===== src/rtl/uart_bus_master.sv =====
// Bus initiator for one uart_encode peripheral. Each command becomes up to three
// register writes/reads: baud, mode, then data. Config writes are skipped when unchanged.
module uart_bus_master #(
  parameter int unsigned TIMEOUT_CYCLES = 4096,
  parameter logic [9:0]  ADDR_DATA      = 10'd0,
  parameter logic [9:0]  ADDR_MODE      = 10'd2,
  parameter logic [9:0]  ADDR_BAUD      = 10'd4
) (
  input  logic        clk,
  input  logic        rst,
  input  logic        cmd_valid,
  output logic        cmd_ready,
  input  logic        cmd_rx,
  input  logic [31:0] cmd_baud,
  input  logic [7:0]  cmd_byte,
  output logic        rsp_valid,
  output logic [7:0]  rsp_byte,
  output logic        rsp_timeout,
  output logic        sel,
  output logic        enable,
  output logic [9:0]  addr,
  output logic [31:0] data_out,
  input  logic [31:0] data_in,
  input  logic        ready
);

  localparam int unsigned TW = $clog2(TIMEOUT_CYCLES);

  typedef enum logic [3:0] {
    IDLE, BAUD_SETUP, BAUD_ACCESS, BAUD_GAP, MODE_SETUP,
    MODE_ACCESS, MODE_GAP, DATA_SETUP, DATA_ACCESS, DONE
  } state_e;

  state_e        state_q, state_d;
  logic          rx_q;
  logic [31:0]   baud_q;
  logic [7:0]    byte_q;
  logic          skip_mode_q;
  logic [31:0]   baud_sh_q;
  logic [1:0]    mode_sh_q;
  logic          cfg_valid_q;
  logic [TW-1:0] tmo_q;
  logic [7:0]    rsp_byte_q;
  logic          rsp_timeout_q;

  logic          accept;
  logic          tmo_last;
  logic [1:0]    cmd_mode;
  logic [1:0]    mode_val;
  logic [23:0]   unused_data_hi;

  // Gated with rst so no command can be taken while the block is held in reset.
  assign cmd_ready      = (state_q == IDLE) && rst;
  assign accept         = cmd_valid && cmd_ready;
  assign cmd_mode       = cmd_rx ? 2'd2 : 2'd1;
  assign mode_val       = rx_q ? 2'd2 : 2'd1;
  assign tmo_last       = (tmo_q == TW'(TIMEOUT_CYCLES - 1));
  assign rsp_byte       = rsp_byte_q;
  assign rsp_timeout    = rsp_timeout_q;
  assign unused_data_hi = data_in[31:8];

  always_comb begin
    // NOTE: every output gets a default first so no path through the case infers a latch.
    state_d   = state_q;
    sel       = 1'b0;
    enable    = 1'b0;
    addr      = '0;
    data_out  = '0;
    rsp_valid = 1'b0;
    unique case (state_q)
      IDLE: begin
        if (accept) begin
          if (!(cfg_valid_q && cmd_baud == baud_sh_q))     state_d = BAUD_SETUP;
          else if (!(cfg_valid_q && cmd_mode == mode_sh_q)) state_d = MODE_SETUP;
          // Both registers current: spend one idle bus cycle, then go to the data access.
          else                                              state_d = MODE_GAP;
        end
      end
      BAUD_SETUP, BAUD_ACCESS: begin
        sel      = 1'b1;
        enable   = (state_q == BAUD_ACCESS);
        addr     = ADDR_BAUD;
        data_out = baud_q;
        state_d  = (state_q == BAUD_SETUP) ? BAUD_ACCESS : BAUD_GAP;
      end
      BAUD_GAP: state_d = skip_mode_q ? DATA_SETUP : MODE_SETUP;
      MODE_SETUP, MODE_ACCESS: begin
        sel      = 1'b1;
        enable   = (state_q == MODE_ACCESS);
        addr     = ADDR_MODE;
        data_out = {30'b0, mode_val};
        state_d  = (state_q == MODE_SETUP) ? MODE_ACCESS : MODE_GAP;
      end
      MODE_GAP: state_d = DATA_SETUP;
      DATA_SETUP, DATA_ACCESS: begin
        sel      = 1'b1;
        enable   = (state_q == DATA_ACCESS);
        addr     = ADDR_DATA;
        data_out = rx_q ? 32'b0 : {24'b0, byte_q};
        if (state_q == DATA_SETUP)  state_d = DATA_ACCESS;
        else if (ready || tmo_last) state_d = DONE;
      end
      DONE: begin
        rsp_valid = 1'b1;
        state_d   = IDLE;
      end
      default: state_d = IDLE;
    endcase
  end

  always_ff @(posedge clk or negedge rst) begin
    if (!rst) begin
      state_q       <= IDLE;
      rx_q          <= 1'b0;
      baud_q        <= '0;
      byte_q        <= '0;
      skip_mode_q   <= 1'b0;
      baud_sh_q     <= '0;
      mode_sh_q     <= '0;
      cfg_valid_q   <= 1'b0;
      tmo_q         <= '0;
      rsp_byte_q    <= '0;
      rsp_timeout_q <= 1'b0;
    end else begin
      // NOTE: non-blocking assignments so every register samples pre-edge values.
      state_q <= state_d;
      unique case (state_q)
        IDLE: begin
          if (accept) begin
            rx_q        <= cmd_rx;
            baud_q      <= cmd_baud;
            byte_q      <= cmd_byte;
            // Decided at accept time so a shadow refreshed by the baud write cannot mask a stale mode.
            skip_mode_q <= cfg_valid_q && (cmd_mode == mode_sh_q);
          end
        end
        BAUD_ACCESS: begin
          baud_sh_q   <= baud_q;
          cfg_valid_q <= 1'b1;
        end
        MODE_ACCESS: begin
          mode_sh_q   <= mode_val;
          cfg_valid_q <= 1'b1;
        end
        DATA_SETUP: tmo_q <= '0;
        DATA_ACCESS: begin
          tmo_q <= tmo_q + 1'b1;
          if (ready) begin
            rsp_byte_q    <= rx_q ? data_in[7:0] : 8'd0;
            rsp_timeout_q <= 1'b0;
          end else if (tmo_last) begin
            rsp_byte_q    <= 8'd0;
            rsp_timeout_q <= 1'b1;
            cfg_valid_q   <= 1'b0;
          end
        end
        default: ;
      endcase
    end
  end

endmodule

===== config.mk =====
export PLATFORM = asap7
export DESIGN_NAME = uart_bus_master
export DESIGN_NICKNAME = d
export VERILOG_FILES = /design/src/rtl/uart_bus_master.sv
export SDC_FILE = /design/constraint.sdc
export NUM_CORES = 1
export LEC_CHECK = 0
export BUFFER_PORTS_ARGS = -buffer_cell BUFx2_ASAP7_75t_R
export CAP_MARGIN = 20
export CORE_MARGIN = 1
export CORE_UTILIZATION = 45
export CORNER = TC
export CTS_CLUSTER_DIAMETER = 25
export DETAILED_ROUTE_END_ITERATION = 10
export PLACE_DENSITY = 0.65
export SLEW_MARGIN = 10
export SYNTH_ARGS = -nofsm -noshare
export SYNTH_HDL_FRONTEND = slang
export SYNTH_SLANG_ARGS = --single-unit

===== constraint.sdc =====
# times in ps, capacitances in fF
create_clock -name clk -period 455 [get_ports clk]
set_input_delay 91 -clock clk [delete_from_list [all_inputs] [get_ports clk]]
set_output_delay 91 -clock clk [all_outputs]
set_load 2 [all_outputs]

===== asap7_excerpts/config.mk =====
# Some lines of asap7/config.mk
# The design's config.mk overrides what is set with ?=.
export DONT_USE_CELLS          = *x1p*_ASAP7* *xp*_ASAP7*
export DONT_USE_CELLS          += SDF* ICG*
export MIN_ROUTING_LAYER       ?= M2
export MIN_CLK_ROUTING_LAYER   ?= M4
export MAX_ROUTING_LAYER       ?= M7

===== asap7_excerpts/tech.lef =====
# Some lines of asap7/lef/asap7_tech_1x_201209.lef
LAYER M1
  TYPE ROUTING ;
  DIRECTION VERTICAL ;
  PITCH 0.036 ;
  WIDTH 0.018 ;
END M1
LAYER M2
  TYPE ROUTING ;
  DIRECTION HORIZONTAL ;
  WIDTH 0.018 ;
  PITCH 0.045 0.036 ;
END M2
LAYER M3
  TYPE ROUTING ;
  DIRECTION VERTICAL ;
  PITCH 0.036 ;
  WIDTH 0.018 ;
END M3
LAYER M4
  TYPE ROUTING ;
  DIRECTION HORIZONTAL ;
  PITCH 0.048 ;
  WIDTH 0.024 ;
END M4
LAYER M5
  TYPE ROUTING ;
  DIRECTION VERTICAL ;
  PITCH 0.048 ;
  WIDTH 0.024 ;
END M5
LAYER M6
  TYPE ROUTING ;
  DIRECTION HORIZONTAL ;
  PITCH 0.064 ;
  WIDTH 0.032 ;
END M6
LAYER M7
  TYPE ROUTING ;
  DIRECTION VERTICAL ;
  PITCH 0.064 ;
  WIDTH 0.032 ;
  TYPE ROUTING ;
  DIRECTION VERTICAL ;
END M7
# Some lines of asap7/lef/asap7sc7p5t_28_R_1x_220121a.lef
SITE asap7sc7p5t
  CLASS CORE ;
  SIZE 0.054 BY 0.270 ;
END asap7sc7p5t

===== asap7_excerpts/setRC.tcl =====
# Some lines of asap7/setRC.tcl
# Resistance in kohm and capacitance in fF, per um of wire. Final timing uses extracted values instead.
set_layer_rc -layer M2 -resistance 4.62311E-02 -capacitance 1.84542E-01
set_layer_rc -layer M3 -resistance 3.63251E-02 -capacitance 1.53955E-01
set_layer_rc -layer M4 -resistance 2.03083E-02 -capacitance 1.89434E-01
set_layer_rc -layer M5 -resistance 1.93005E-02 -capacitance 1.71593E-01
set_layer_rc -layer M6 -resistance 1.18619E-02 -capacitance 1.76146E-01
set_layer_rc -layer M7 -resistance 1.25311E-02 -capacitance 1.47030E-01
set_wire_rc -signal -resistance 3.23151E-02 -capacitance 1.73323E-01
set_wire_rc -clock -resistance 5.13971E-02 -capacitance 1.44549E-01

===== asap7_excerpts/cells.lib =====
/* Parts of the Liberty data used for synthesis and timing (excerpt, values as in the source).
   Cells: for some kinds of gate, the type with the most total area after synthesis of run 1. Some
   cells of the worst setup path after synthesis of run 1 are included. Some of that path's arcs
   have their delay table, in full. Units and nominal conditions, the same in each file, are given
   once. Everything else is left out. */
/* asap7/lib/NLDM/asap7sc7p5t_AO_RVT_TT_nldm_211120.lib.gz */
library (asap7sc7p5t_AO_RVT_TT_nldm_211120) {
  delay_model : table_lookup;
  capacitive_load_unit (1,ff);
  leakage_power_unit : "1pW";
  time_unit : "1ps";
  voltage_unit : "1V";
  input_threshold_pct_fall : 50;
  input_threshold_pct_rise : 50;
  nom_temperature : 25;
  nom_voltage : 0.7;
  output_threshold_pct_fall : 50;
  output_threshold_pct_rise : 50;
  slew_lower_threshold_pct_fall : 10;
  slew_lower_threshold_pct_rise : 10;
  slew_upper_threshold_pct_fall : 90;
  slew_upper_threshold_pct_rise : 90;
  operating_conditions (PVT_0P7V_25C) {
    process : 1;
    temperature : 25;
    voltage : 0.7;
  }
  cell (AO21x1_ASAP7_75t_R) {
    area : 0.08748;
    leakage_power () {
      value : 121.333;
    }
    pin (Y) {
      direction : output;
      function : "(A1 * A2) + (B)";
      max_capacitance : 46.08;
    }
    pin (A1) {
      direction : input;
      capacitance : 0.556025;
      rise_capacitance : 0.556025;
      fall_capacitance : 0.547479;
    }
    pin (A2) {
      direction : input;
      capacitance : 0.57002;
      rise_capacitance : 0.57002;
      fall_capacitance : 0.56961;
    }
    pin (B) {
      direction : input;
      capacitance : 0.570737;
      rise_capacitance : 0.56451;
      fall_capacitance : 0.570737;
    }
  }
}
/* asap7/lib/NLDM/asap7sc7p5t_SEQ_RVT_TT_nldm_220123.lib */
library (asap7sc7p5t_SEQ_RVT_TT_nldm_220123) {
  cell (DFFASRHQNx1_ASAP7_75t_R) {
    area : 0.37908;
    leakage_power () {
      value : 288.555;
    }
    pin (QN) {
      direction : output;
      function : "IQN";
      max_capacitance : 46.08;
    }
    pin (CLK) {
      direction : input;
      capacitance : 0.462899;
      rise_capacitance : 0.462899;
      fall_capacitance : 0.461096;
    }
    pin (D) {
      direction : input;
      capacitance : 0.561679;
      rise_capacitance : 0.561679;
      fall_capacitance : 0.558755;
    }
    pin (RESETN) {
      direction : input;
      capacitance : 0.73979;
      rise_capacitance : 0.73979;
      fall_capacitance : 0.737324;
    }
    pin (SETN) {
      direction : input;
      capacitance : 1.07945;
      rise_capacitance : 1.07724;
      fall_capacitance : 1.07945;
    }
    ff (IQN,IQNN) {
      clear : "!SETN";
      clocked_on : "CLK";
      next_state : "!D";
      preset : "!RESETN";
    }
  }
}
/* asap7/lib/NLDM/asap7sc7p5t_SIMPLE_RVT_TT_nldm_211120.lib.gz */
library (asap7sc7p5t_SIMPLE_RVT_TT_nldm_211120) {
  lu_table_template (delay_template_7x7_x1) {
    variable_1 : input_net_transition;
    variable_2 : total_output_net_capacitance;
  }
  cell (AND2x2_ASAP7_75t_R) {
    area : 0.08748;
    leakage_power () {
      value : 149.786;
    }
    pin (Y) {
      direction : output;
      function : "(A * B)";
      max_capacitance : 92.16;
    }
    pin (A) {
      direction : input;
      capacitance : 0.483326;
      rise_capacitance : 0.483326;
      fall_capacitance : 0.470103;
    }
    pin (B) {
      direction : input;
      capacitance : 0.526322;
      rise_capacitance : 0.526025;
      fall_capacitance : 0.526322;
    }
  }
  cell (NOR2x1_ASAP7_75t_R) {
    area : 0.08748;
    leakage_power () {
      value : 82.0628;
    }
    pin (Y) {
      direction : output;
      function : "(!A * !B)";
      max_capacitance : 46.08;
    }
    pin (A) {
      direction : input;
      capacitance : 1.00136;
      rise_capacitance : 0.963743;
      fall_capacitance : 1.00136;
    }
    pin (B) {
      direction : input;
      capacitance : 1.01718;
      rise_capacitance : 1.01718;
      fall_capacitance : 1.01471;
    }
  }
  cell (NOR3x1_ASAP7_75t_R) {
    area : 0.16038;
    pin (Y) {
      direction : output;
      function : "(!A * !B * !C)";
      max_capacitance : 46.08;
      timing () {
        related_pin : "A";
        timing_sense : negative_unate;
        timing_type : combinational;
        cell_rise (delay_template_7x7_x1) {
          index_1 ("5, 10, 20, 40, 80, 160, 320");
          index_2 ("0.72, 1.44, 2.88, 5.76, 11.52, 23.04, 46.08");
          values ( \
            "9.16335, 12.1511, 17.9547, 29.3781, 52.065, 97.3606, 187.897", \
            "10.5101, 13.5807, 19.3412, 30.7649, 53.4824, 98.907, 189.459", \
            "12.9069, 16.4381, 22.2232, 33.7218, 56.4033, 101.599, 192.197", \
            "16.1271, 20.5141, 27.8923, 39.7806, 62.6115, 107.733, 198.348", \
            "19.8999, 25.8992, 35.5228, 50.9771, 74.9827, 120.392, 210.47", \
            "24.4342, 32.3334, 45.0442, 65.5343, 96.9772, 145.928, 235.709", \
            "29.2858, 39.3815, 56.4138, 83.6451, 125.301, 188.276, 287.011" \
          );
        }
      }
    }
    pin (A) {
      direction : input;
      capacitance : 1.31584;
      rise_capacitance : 1.31584;
      fall_capacitance : 1.31276;
    }
    pin (B) {
      direction : input;
      capacitance : 1.27821;
      rise_capacitance : 1.22697;
      fall_capacitance : 1.27821;
    }
    pin (C) {
      direction : input;
      capacitance : 1.2352;
      rise_capacitance : 1.17855;
      fall_capacitance : 1.2352;
    }
  }
  cell (OR4x1_ASAP7_75t_R) {
    area : 0.10206;
    pin (Y) {
      direction : output;
      function : "(A) + (B) + (C) + (D)";
      max_capacitance : 46.08;
      timing () {
        related_pin : "A";
        timing_sense : positive_unate;
        timing_type : combinational;
        cell_fall (delay_template_7x7_x1) {
          index_1 ("5, 10, 20, 40, 80, 160, 320");
          index_2 ("0.72, 1.44, 2.88, 5.76, 11.52, 23.04, 46.08");
          values ( \
            "31.7586, 35.8419, 42.4204, 53.4668, 73.1916, 110.874, 185.607", \
            "32.5444, 36.6141, 43.2247, 54.2586, 73.9771, 111.687, 186.401", \
            "34.8746, 38.9533, 45.5377, 56.5837, 76.3293, 114.017, 188.751", \
            "40.6072, 44.657, 51.1899, 62.2446, 81.9758, 119.677, 194.4", \
            "49.3428, 53.5045, 60.4767, 71.8602, 91.7959, 129.553, 204.302", \
            "62.3564, 66.7744, 73.6248, 84.9738, 105.066, 143.264, 217.928", \
            "81.5583, 86.2878, 93.4991, 105.023, 125.225, 163.369, 238.772" \
          );
        }
      }
    }
    pin (A) {
      direction : input;
      capacitance : 0.596175;
      rise_capacitance : 0.596175;
      fall_capacitance : 0.592498;
    }
    pin (B) {
      direction : input;
      capacitance : 0.551855;
      rise_capacitance : 0.541074;
      fall_capacitance : 0.551855;
    }
    pin (C) {
      direction : input;
      capacitance : 0.547777;
      rise_capacitance : 0.537029;
      fall_capacitance : 0.547777;
    }
    pin (D) {
      direction : input;
      capacitance : 0.567232;
      rise_capacitance : 0.554792;
      fall_capacitance : 0.567232;
    }
  }
}

======== Word-level counts from Yosys, hierarchy flattened ========
Cells that the tools add are included.
storage, ports and cells
  register bits after elaboration ......... 102
  input bits .............................. 77
  output and inout port bits .............. 55
operators by class
  add/sub/neg operators ................... 1
  equality and inequality tests ........... 16
  multiplexer cells ....................... 26
  reduce and logical (&&, ||, !) cells .... 18
operators by type and width
  kind                                           count
  case mux 32 bit (3 select lines)               1
  == test 32 bit                                 1
  two-way mux 8 bit                              4
  case mux 12 bit (2 select lines)               1
  case mux 4 bit (6 select lines)                1
  == test 4 x 3 -> 1 bit, second input constant  4
  adder 12 x 1 -> 12 bit, second input constant  1
  == test 12 bit, second input constant          1
  two-way mux 4 bit                              3
  two-way mux 2 bit                              5
  == test 4 x 2 -> 1 bit, second input constant  2
  == test 4 bit, second input constant           2
  OR reduction 2 bit                             4
  two-way mux 1 bit                              7
  != test 2 bit, second input constant           3
  case mux 3 bit (2 select lines)                1
  AND reduction 2 bit                            3
  nonzero test 2 bit                             3
  OR reduction 6 bit                             1
  == test 4 x 1 -> 1 bit, second input constant  1
  logical AND 1 bit                              4
  zero test 4 bit                                1
  two-way mux 3 bit                              1
  != test 3 bit, second input constant           1
  other kinds (5)                                5

======== Longest topological paths before layout ========
Gate-level depths: netlist of run 1.
  word-level depth ........................ 7
  mapped depth ............................ 7
  mapped depth without buffers ............ 6

======== Least setup slack after synthesis of run 1 ========
No wires, ideal clock.
  path kind ............................... register to register
  start point ............................. register tmo_q[0]
  end point ............................... register state_q[2]
  library setup time ...................... 18.8 ps
  arrival ................................. 338.4 ps
  data required time ...................... 436.2 ps
  setup slack ............................. 97.8 ps
  cell stages (with the launch flop) ...... 7
  path buffers ............................ 0
  path through ............................ DFFASRHQNx1 OR4x1 OR5x1 OR5x1 AO32x1 NOR3x1 OA21x2
between the ends
  cells in the longest elaborated chain, start to end .. 4
RTL lines
  what                           RTL line  text
  from (decl)                    42        logic [TW-1:0] tmo_q;
  from (signal assigned)         147       tmo_q <= tmo_q + 1'b1;
  == test 12 bit                 57        assign tmo_last = (tmo_q == TW'(TIMEOUT_CYCLES - 1));
  logical OR 1 bit               101       else if (ready || tmo_last) state_d = DONE;
  != test 3 bit (no line)        --
  AND reduction 2 bit (no line)  --
  to (signal assigned)           126       state_q <= state_d;
  to (decl)                      34        state_e state_q, state_d;
No other way between the ends.
A chain may end at the register's enable or synchronous reset.

======== Final worst setup path of run 1 ========
  start point ............................. register state_q[0]
  end point ............................... output data_out[8]
between the ends
  cells in the longest elaborated chain, start to end .. 3
  elaborated cells between the ends (all ways) .. 10
  classes of those cells .................. eq/ne: 6; mux: 1; reduce/logical: 3
RTL lines
  what                                   RTL line  text
  == test 4 bit (tied with other cells)  70        unique case (state_q)
  OR reduction 2 bit                     70
  case mux 32 bit (3 select lines) *     70
  to (decl)                              22        output logic [31:0] data_out,
Every way passes the cells marked *; elsewhere a longest branch is shown, timed or not.

======== Use of the excerpt's cells after synthesis of run 1 ========
cells by type
  library cell      count  area (um2)
  DFFASRHQNx1       102    38.666
  NOR2x1            72     6.299
  AO21x1            59     5.161
  AND2x2            38     3.324
  OR4x1             10     1.021
  NOR3x1            1      0.160
  other types (24)  231    22.351
  all cells         513    76.982

======== Cell delays on the worst setup path before layout of run 1 ========
No wires, ideal clock.
launch
  path kind ............................... register to register
  clock arrival at the launching flip-flop .. 0.0 ps
arc by arc
  library cell  arc      edges       input transition (ps)  fanout  load (fF)  arc delay (ps)
  DFFASRHQNx1   CLK->QN  rise->fall  0.0                    5       3.29       67.4
  OR4x1         A->Y     fall->fall  40.7                   6       4.10       56.1
  OR5x1         E->Y     fall->fall  36.7                   5       3.10       63.8
  OR5x1         E->Y     fall->fall  33.2                   6       4.01       67.0
  AO32x1        A3->Y    fall->fall  39.0                   3       3.06       48.7
  NOR3x1        A->Y     fall->rise  27.0                   1       0.58       13.3
  OA21x2        A2->Y    rise->rise  17.7                   1       0.56       22.1
end of the path
  arrival ................................. 338.4 ps
  data required time ...................... 436.2 ps
  setup slack ............................. 97.8 ps

==> results of run 1 <==
==> cell families after synthesis <==
kind of cell,count (synthesis),synth area share
AO/OA/AOI/OAI,148,0.205
XOR/XNOR,18,0.0375
adder cells (fa/ha/maj),1,0.00170
buffers and inverters,73,0.0547
flip-flops,102,0.502
other,2,0.00114
AND/OR/NAND/NOR,169,0.198
==> synthesized netlist by cell type (all sizes together) <==
master and instances:
OR3 12, XOR2 5, AND4 3, NOR3 1, OAI22 12, AOI21 33, BUF 35, DFFASRHQN 102
AO22 4, AO221 2, OR5 6, AO21 67, XNOR2 13, INV 38, TIEHI 1, OA222 1
OAI21 9, OR2 2, OA21 14, TIELO 1, AO32 3, OA211 2, AND3 15, NOR2 72
AND2 38, MAJ 1, NAND2 10, OA33 1, OR4 10
==> per-stage QoR <==
step	instances	instance area, um^2	power [W]
floorplan	621	81.7	0.00103
global placement	792	90.3	0.00117
detailed placement	792	90.3	0.00118
CTS	809	92.2	0.00133
global route	809	92.3	0.00138
finish	809	92.3	0.00133
==> report_power, final <==
| part | switching [W] | total [W] | internal [W] |
|---|---|---|---|
| clock network | 0.0000899 | 0.000156 | 0.0000656 |
| logic | 0.000329 | 0.000649 | 0.000320 |
| registers | 0.000112 | 0.000522 | 0.000410 |
==> flip-flops by register name, summed over array words and instances (netlist names), 2 cells and up <==
register and flops:
tmo_q 12, state_q 4, mode_sh_q 2, rsp_byte 8
baud_sh_q 32, baud_q 32, byte_q 8
==> final timing paths <==
kind,from,depth (start not counted),to
worst max register to register,tmo_q[0]$_DFFE_PN0P_,6,state_q[2]$_DFFE_PN0P_
worst max-delay path,state_q[0]$_DFFE_PN0P_,7,data_out[8]
worst min-delay path,cmd_byte[1],2,byte_q[1]$_DFFE_PN0P_
worst min register to register,baud_q[1]$_DFFE_PN0P_,1,baud_sh_q[1]$_DFFE_PN0P_
max in group asynchronous,rst,2,baud_sh_q[20]$_DFFE_PN0P_
min in group asynchronous,rst,2,tmo_q[7]$_DFFE_PN0P_
==> what timing repair did <==
| action | 4_1_cts | 5_1_grt |
|---|---|---|
| resized for setup | 0 | 4 |
| setup buffers | 1 | 0 |
| setup endpoints to repair | 7 | 12 |
| cloned | 0 | 0 |
==> placed cells by master, fill, tap and decap left out <==
cell	Yosys	routed
OR2x2	2	2
AO221x1	2	2
BUFx10	0	3
TIEHIx1	1	102
OA222x2	1	1
TIELOx1	1	8
BUFx2	35	98
NOR3x1	1	1
OA33x2	1	1
INVx2	0	1
XNOR2x2	13	13
OR3x1	12	12
BUFx3	0	10
BUFx6f	0	1
INVx1	38	37
AND2x4	0	1
AND3x1	15	15
AO21x1	59	58
MAJx2	1	1
INVx5	0	1
OR5x1	6	6
INVx3	0	3
XOR2x2	5	5
OA21x2	14	14
OR4x1	10	10
BUFx4	0	10
OAI21x1	9	9
OA211x2	2	2
AO32x1	3	3
AO21x2	8	9
AND4x1	3	3
AO22x1	4	4
NAND2x1	10	10
BUFx8	0	1
NOR2x1	72	72
AOI21x1	33	33
OAI22x1	12	12
DFFASRHQNx1	102	102
AND2x2	38	37
==> final cells by class <==
class	count	area (um^2)	area share
flip-flops and latches	102	38.7	0.419
repair buffers	111	8.47	0.0917
inverters	38	1.68	0.0182
tie cells	110	4.81	0.0521
clock inverters	4	0.321	0.00347
clock buffers	12	1.50	0.0163
multi-input cells	336	34.1	0.369
well taps	96	2.80	0.0303
==> layer usage <==
metal,vias to the layer above,share of wire,GRT usage
M7,-,0,0
M4,65,0.098,0.0259
M1,2002,-,-
M3,332,0.50,0.171
M5,0,0.035,0.0266
M6,0,0,0
M2,2984,0.37,0.197
==> qor.txt, run 1 <==
status - completed
first-pass GRT wire length - 2510 um
routed len/inst - 1.93 um
Place WS - 61.8 ps
routed wire length - 1570 um
crit end category - output port
Die Span Y - 15.1 um
Fin. Hold Viols - 0
1st-iter DRT viols - 217
DR vias/cell - 6.65
GR Overflow Total - 0
synth unique cells - 30
largest net degree at the start of global routing - 103
Req. time, crit path - 364 ps
CTS Sinks - 102
Layout area overhead - 19.9%
area share of the largest cell type after synthesis - 0.502
P_leak - 59.9 nW
core area - 169 um^2
Post-Syn Instances - 513
total negative slack - 0 ps
Clk Tree Root Cell - BUFx4
Seq/Total Area, Yosys - 0.502
Slew Viols, Final - 0
Synth area leaders - DFFASRHQNx1 (50%), NOR2x1 (8.2%), AO21x1 (6.7%)
Power Density - 14400 mW/mm^2
CP Buf/Inv Count - 3
CP Class - flip-flop to output port
max incr delay on CP - 71 ps
M3 routed WL - 776 um
Final Core Density - 0.547
Mapped Avg Cell Area - 0.150 um^2
GRT Util Overall - 0.0858
DRT M2 WL - 580 um
clock skew - 5.02 ps
Worst Slack Setup Final - 16.4 ps
Max transition margin - 0.296
clk slew on worst S/H paths - 31 ps
total CTS buffers - 9
Tcrit/Tclk final - 0.964
IO buf count - 99
Crit-path slowest cell - DFFASRHQNx1
fill cell count - 903
hpwl dp - 1110 um
Worst Hold Class - primary input to flip-flop
flop-to-flop setup slack - 62 ps
Hold WS - 38.4 ps
Arrival @ worst endpoint - 348 ps
Clock Latency Late Sink - 67 ps
Initial DRT Pass Iterations - 4
initial core utilization - 0.456
startpoint types - flip-flop
maximum clock rate - 2.28 GHz
I/O pin total - 132
total vias in the final route - 5383
# hold bufs at CTS - 0
DRC - 0
Crit path max-delay family - buffers and inverters
antenna-violating nets left - 0
largest fanout on the critical path - 23
warnings from Yosys - 1
proportion of layout cells with a drive suffix above 1 - 0.300
number of inserted diodes - 0
Die Area - 227 um^2
RSZ-0062 raised after global routing - no
max-cap check violation count - 0
Final nets - 785
Die X - 15.1 um
area leader, netlist - DFFASRHQNx1
Yosys reg bits - 102
minimum clock period - 439 ps
cell area after synthesis - 77.0 um^2
worst-case vdd ir drop - 0.00337 V
clock tree buffer depth - 2
worst path cell trace - BUFx3, XOR2x2, AND2x2, NAND2x1, BUFx4, NOR2x1, BUFx2
M4 wire length - 153 um
Worst-Margin Slew - 225 ps
final setup violation count - 0
vias in the first global route - 5073
H-Tree Level Count - 3
TritonCTS clock tree - built
routability cong. - 0.576
Core Rows - 48
Power figures use the tool's default switching activity.
==> inputs of run 2 (changes only) <==
- CTS_BUF_LIST: not set -> BUFx8_ASAP7_75t_R
- CTS_CLUSTER_DIAMETER: 25 -> not set
- clock period: 455 -> 440 ps (I/O delays scaled with it)
==> qor.txt, run 2 (same netlist as run 1, synthesis figures left out) <==
Die X - 15.1 um
final setup violation count - 0
minimum clock period - 427 ps
M3 routed WL - 771 um
DR vias/cell - 6.69
Initial DRT Pass Iterations - 3
RR Endpoint - rsp_byte[4]$_DFFE_PN0P_
1st-iter DRT viols - 165
DRT M2 WL - 589 um
P_leak - 60.6 nW
Place WS - 61.6 ps
largest net degree at the start of global routing - 84
worst r2r src - tmo_q[0]$_DFFE_PN0P_
Fin. Hold Viols - 0
Req. time, crit path - 352 ps
number of inserted diodes - 0
Worst Hold Class - primary input to asynchronous set/reset pin
crit end category - output port
proportion of layout cells with a drive suffix above 1 - 0.296
GRT Util Overall - 0.0855
Tcrit/Tclk final - 0.970
Max transition margin - 0.485
fill cell count - 920
most frequent cells in the layout - DFFASRHQNx1 (102), TIEHIx1 (102), BUFx2 (98), NOR2x1 (72), AO21x1 (58)
routed wire length - 1580 um
Final Core Density - 0.550
Core Rows - 48
FF-to-FF path depth - 6
worst-case vdd ir drop - 0.00413 V
Slew Viols, Final - 0
dpl cells - 792
Final nets - 785
clock tree buffer depth - 2
Finished Layout Cells - 809
Clk Tree Root Cell - BUFx8
status - completed
CTS Sinks - 102
clk slew on worst S/H paths - 19 ps
core area - 169 um^2
IO buf count - 99
max-cap check violation count - 0
TritonCTS clock tree - built
Worst-Margin Slew - 165 ps
Clock Latency Late Sink - 56 ps
largest registers - baud_q x32, baud_sh_q x32, tmo_q x12
largest fanout on the critical path - 9
H-Tree Level Count - 3
Register Area - 38.7 um^2
hpwl dp - 1120 um
vias in the first global route - 5069
total CTS buffers - 9
maximum clock rate - 2.34 GHz
Die Area - 227 um^2
Power Density - 15000 mW/mm^2
Worst Slack Setup Final - 13.2 ps
total vias in the final route - 5410
antenna-violating nets left - 0
routability cong. - 0.580
Layout area overhead - 20.5%
total negative slack - 0 ps
first-pass GRT wire length - 2480 um
CP Class - flip-flop to output port
initial core utilization - 0.456
M4 wire length - 149 um
clock skew - 3.76 ps
startpoint types - flip-flop
multi-input logic area - 34.1 um^2
DRC - 0
Arrival @ worst endpoint - 339 ps
routed len/inst - 1.95 um
flop-to-flop setup slack - 53 ps
GR Overflow Total - 0
RSZ-0062 raised after global routing - no
I/O pin total - 132
# hold bufs at CTS - 0
Die Span Y - 15.1 um
[run 2: stage by stage]
| step | area, um^2 | hold slack, ps | power, W |
|---|---|---|---|
| floorplan | 81.7 | 61.5 | 0.00107 |
| global placement | 90.4 | 64.5 | 0.00121 |
| detailed placement | 90.4 | 65.7 | 0.00122 |
| CTS | 92.6 | 39.9 | 0.00140 |
| global route | 92.8 | 37.8 | 0.00145 |
| finish | 92.8 | 39.9 | 0.00139 |
[run 2: how the worst max path moves through the flow]
stage | start | end | slack, ps | depth (start not counted)
after detailed placement | tmo_q[0]$_DFFE_PN0P_ | rsp_byte[4]$_DFFE_PN0P_ | 62 | 6
final | state_q[0]$_DFFE_PN0P_ | data_out[1] | 13 | 7
after CTS | state_q[1]$_DFFE_PN0P_ | data_out[1] | 3 | 7
after floorplan | tmo_q[0]$_DFFE_PN0P_ | state_q[2]$_DFFE_PN0P_ | 83 | 6
after global routing | state_q[1]$_DFFE_PN0P_ | data_out[1] | 0.8 | 7
after global placement | cmd_baud[1] | state_q[1]$_DFFE_PN0P_ | 62 | 7
[run 2: final cells by class]
class,count,share of cell area
clock buffer,11,0.0207
clock inverter,5,0.00330
inverter,38,0.0179
multi-input combinational,336,0.367
sequential,102,0.417
tap,96,0.0302
tie,110,0.0519
timing repair buffer,111,0.0918
[run 2: per-layer routing]
| layer | part of all wire | vias to the layer above | global-route usage |
|---|---|---|---|
| M7 | 0 | - | 0 |
| M6 | 0 | 0 | 0 |
| M2 | 0.37 | 3035 | 0.191 |
| M1 | - | 2002 | - |
| M4 | 0.095 | 65 | 0.0263 |
| M3 | 0.49 | 308 | 0.171 |
| M5 | 0.042 | 0 | 0.0308 |
[run 2: critical path, stage by stage, from the launching register on]
cell         delay (ps)
DFFASRHQNx1          72
BUFx3                30
OR4x1                53
AND2x4               34
INVx1                23
AO32x1               28
AO21x1               18
BUFx2                22
[run 2: timing repair]
item | in CTS | in global routing
resized for setup | 1 | 1
setup endpoints to repair | 4 | 7
pin swaps | 0 | 1
setup buffers | 0 | 1
[run 2: power breakdown]
group          total, W  internal, W  switching (W)
logic          0.000672     0.000330       0.000342
registers      0.000540     0.000426       0.000114
clock network  0.000180    0.0000883      0.0000920
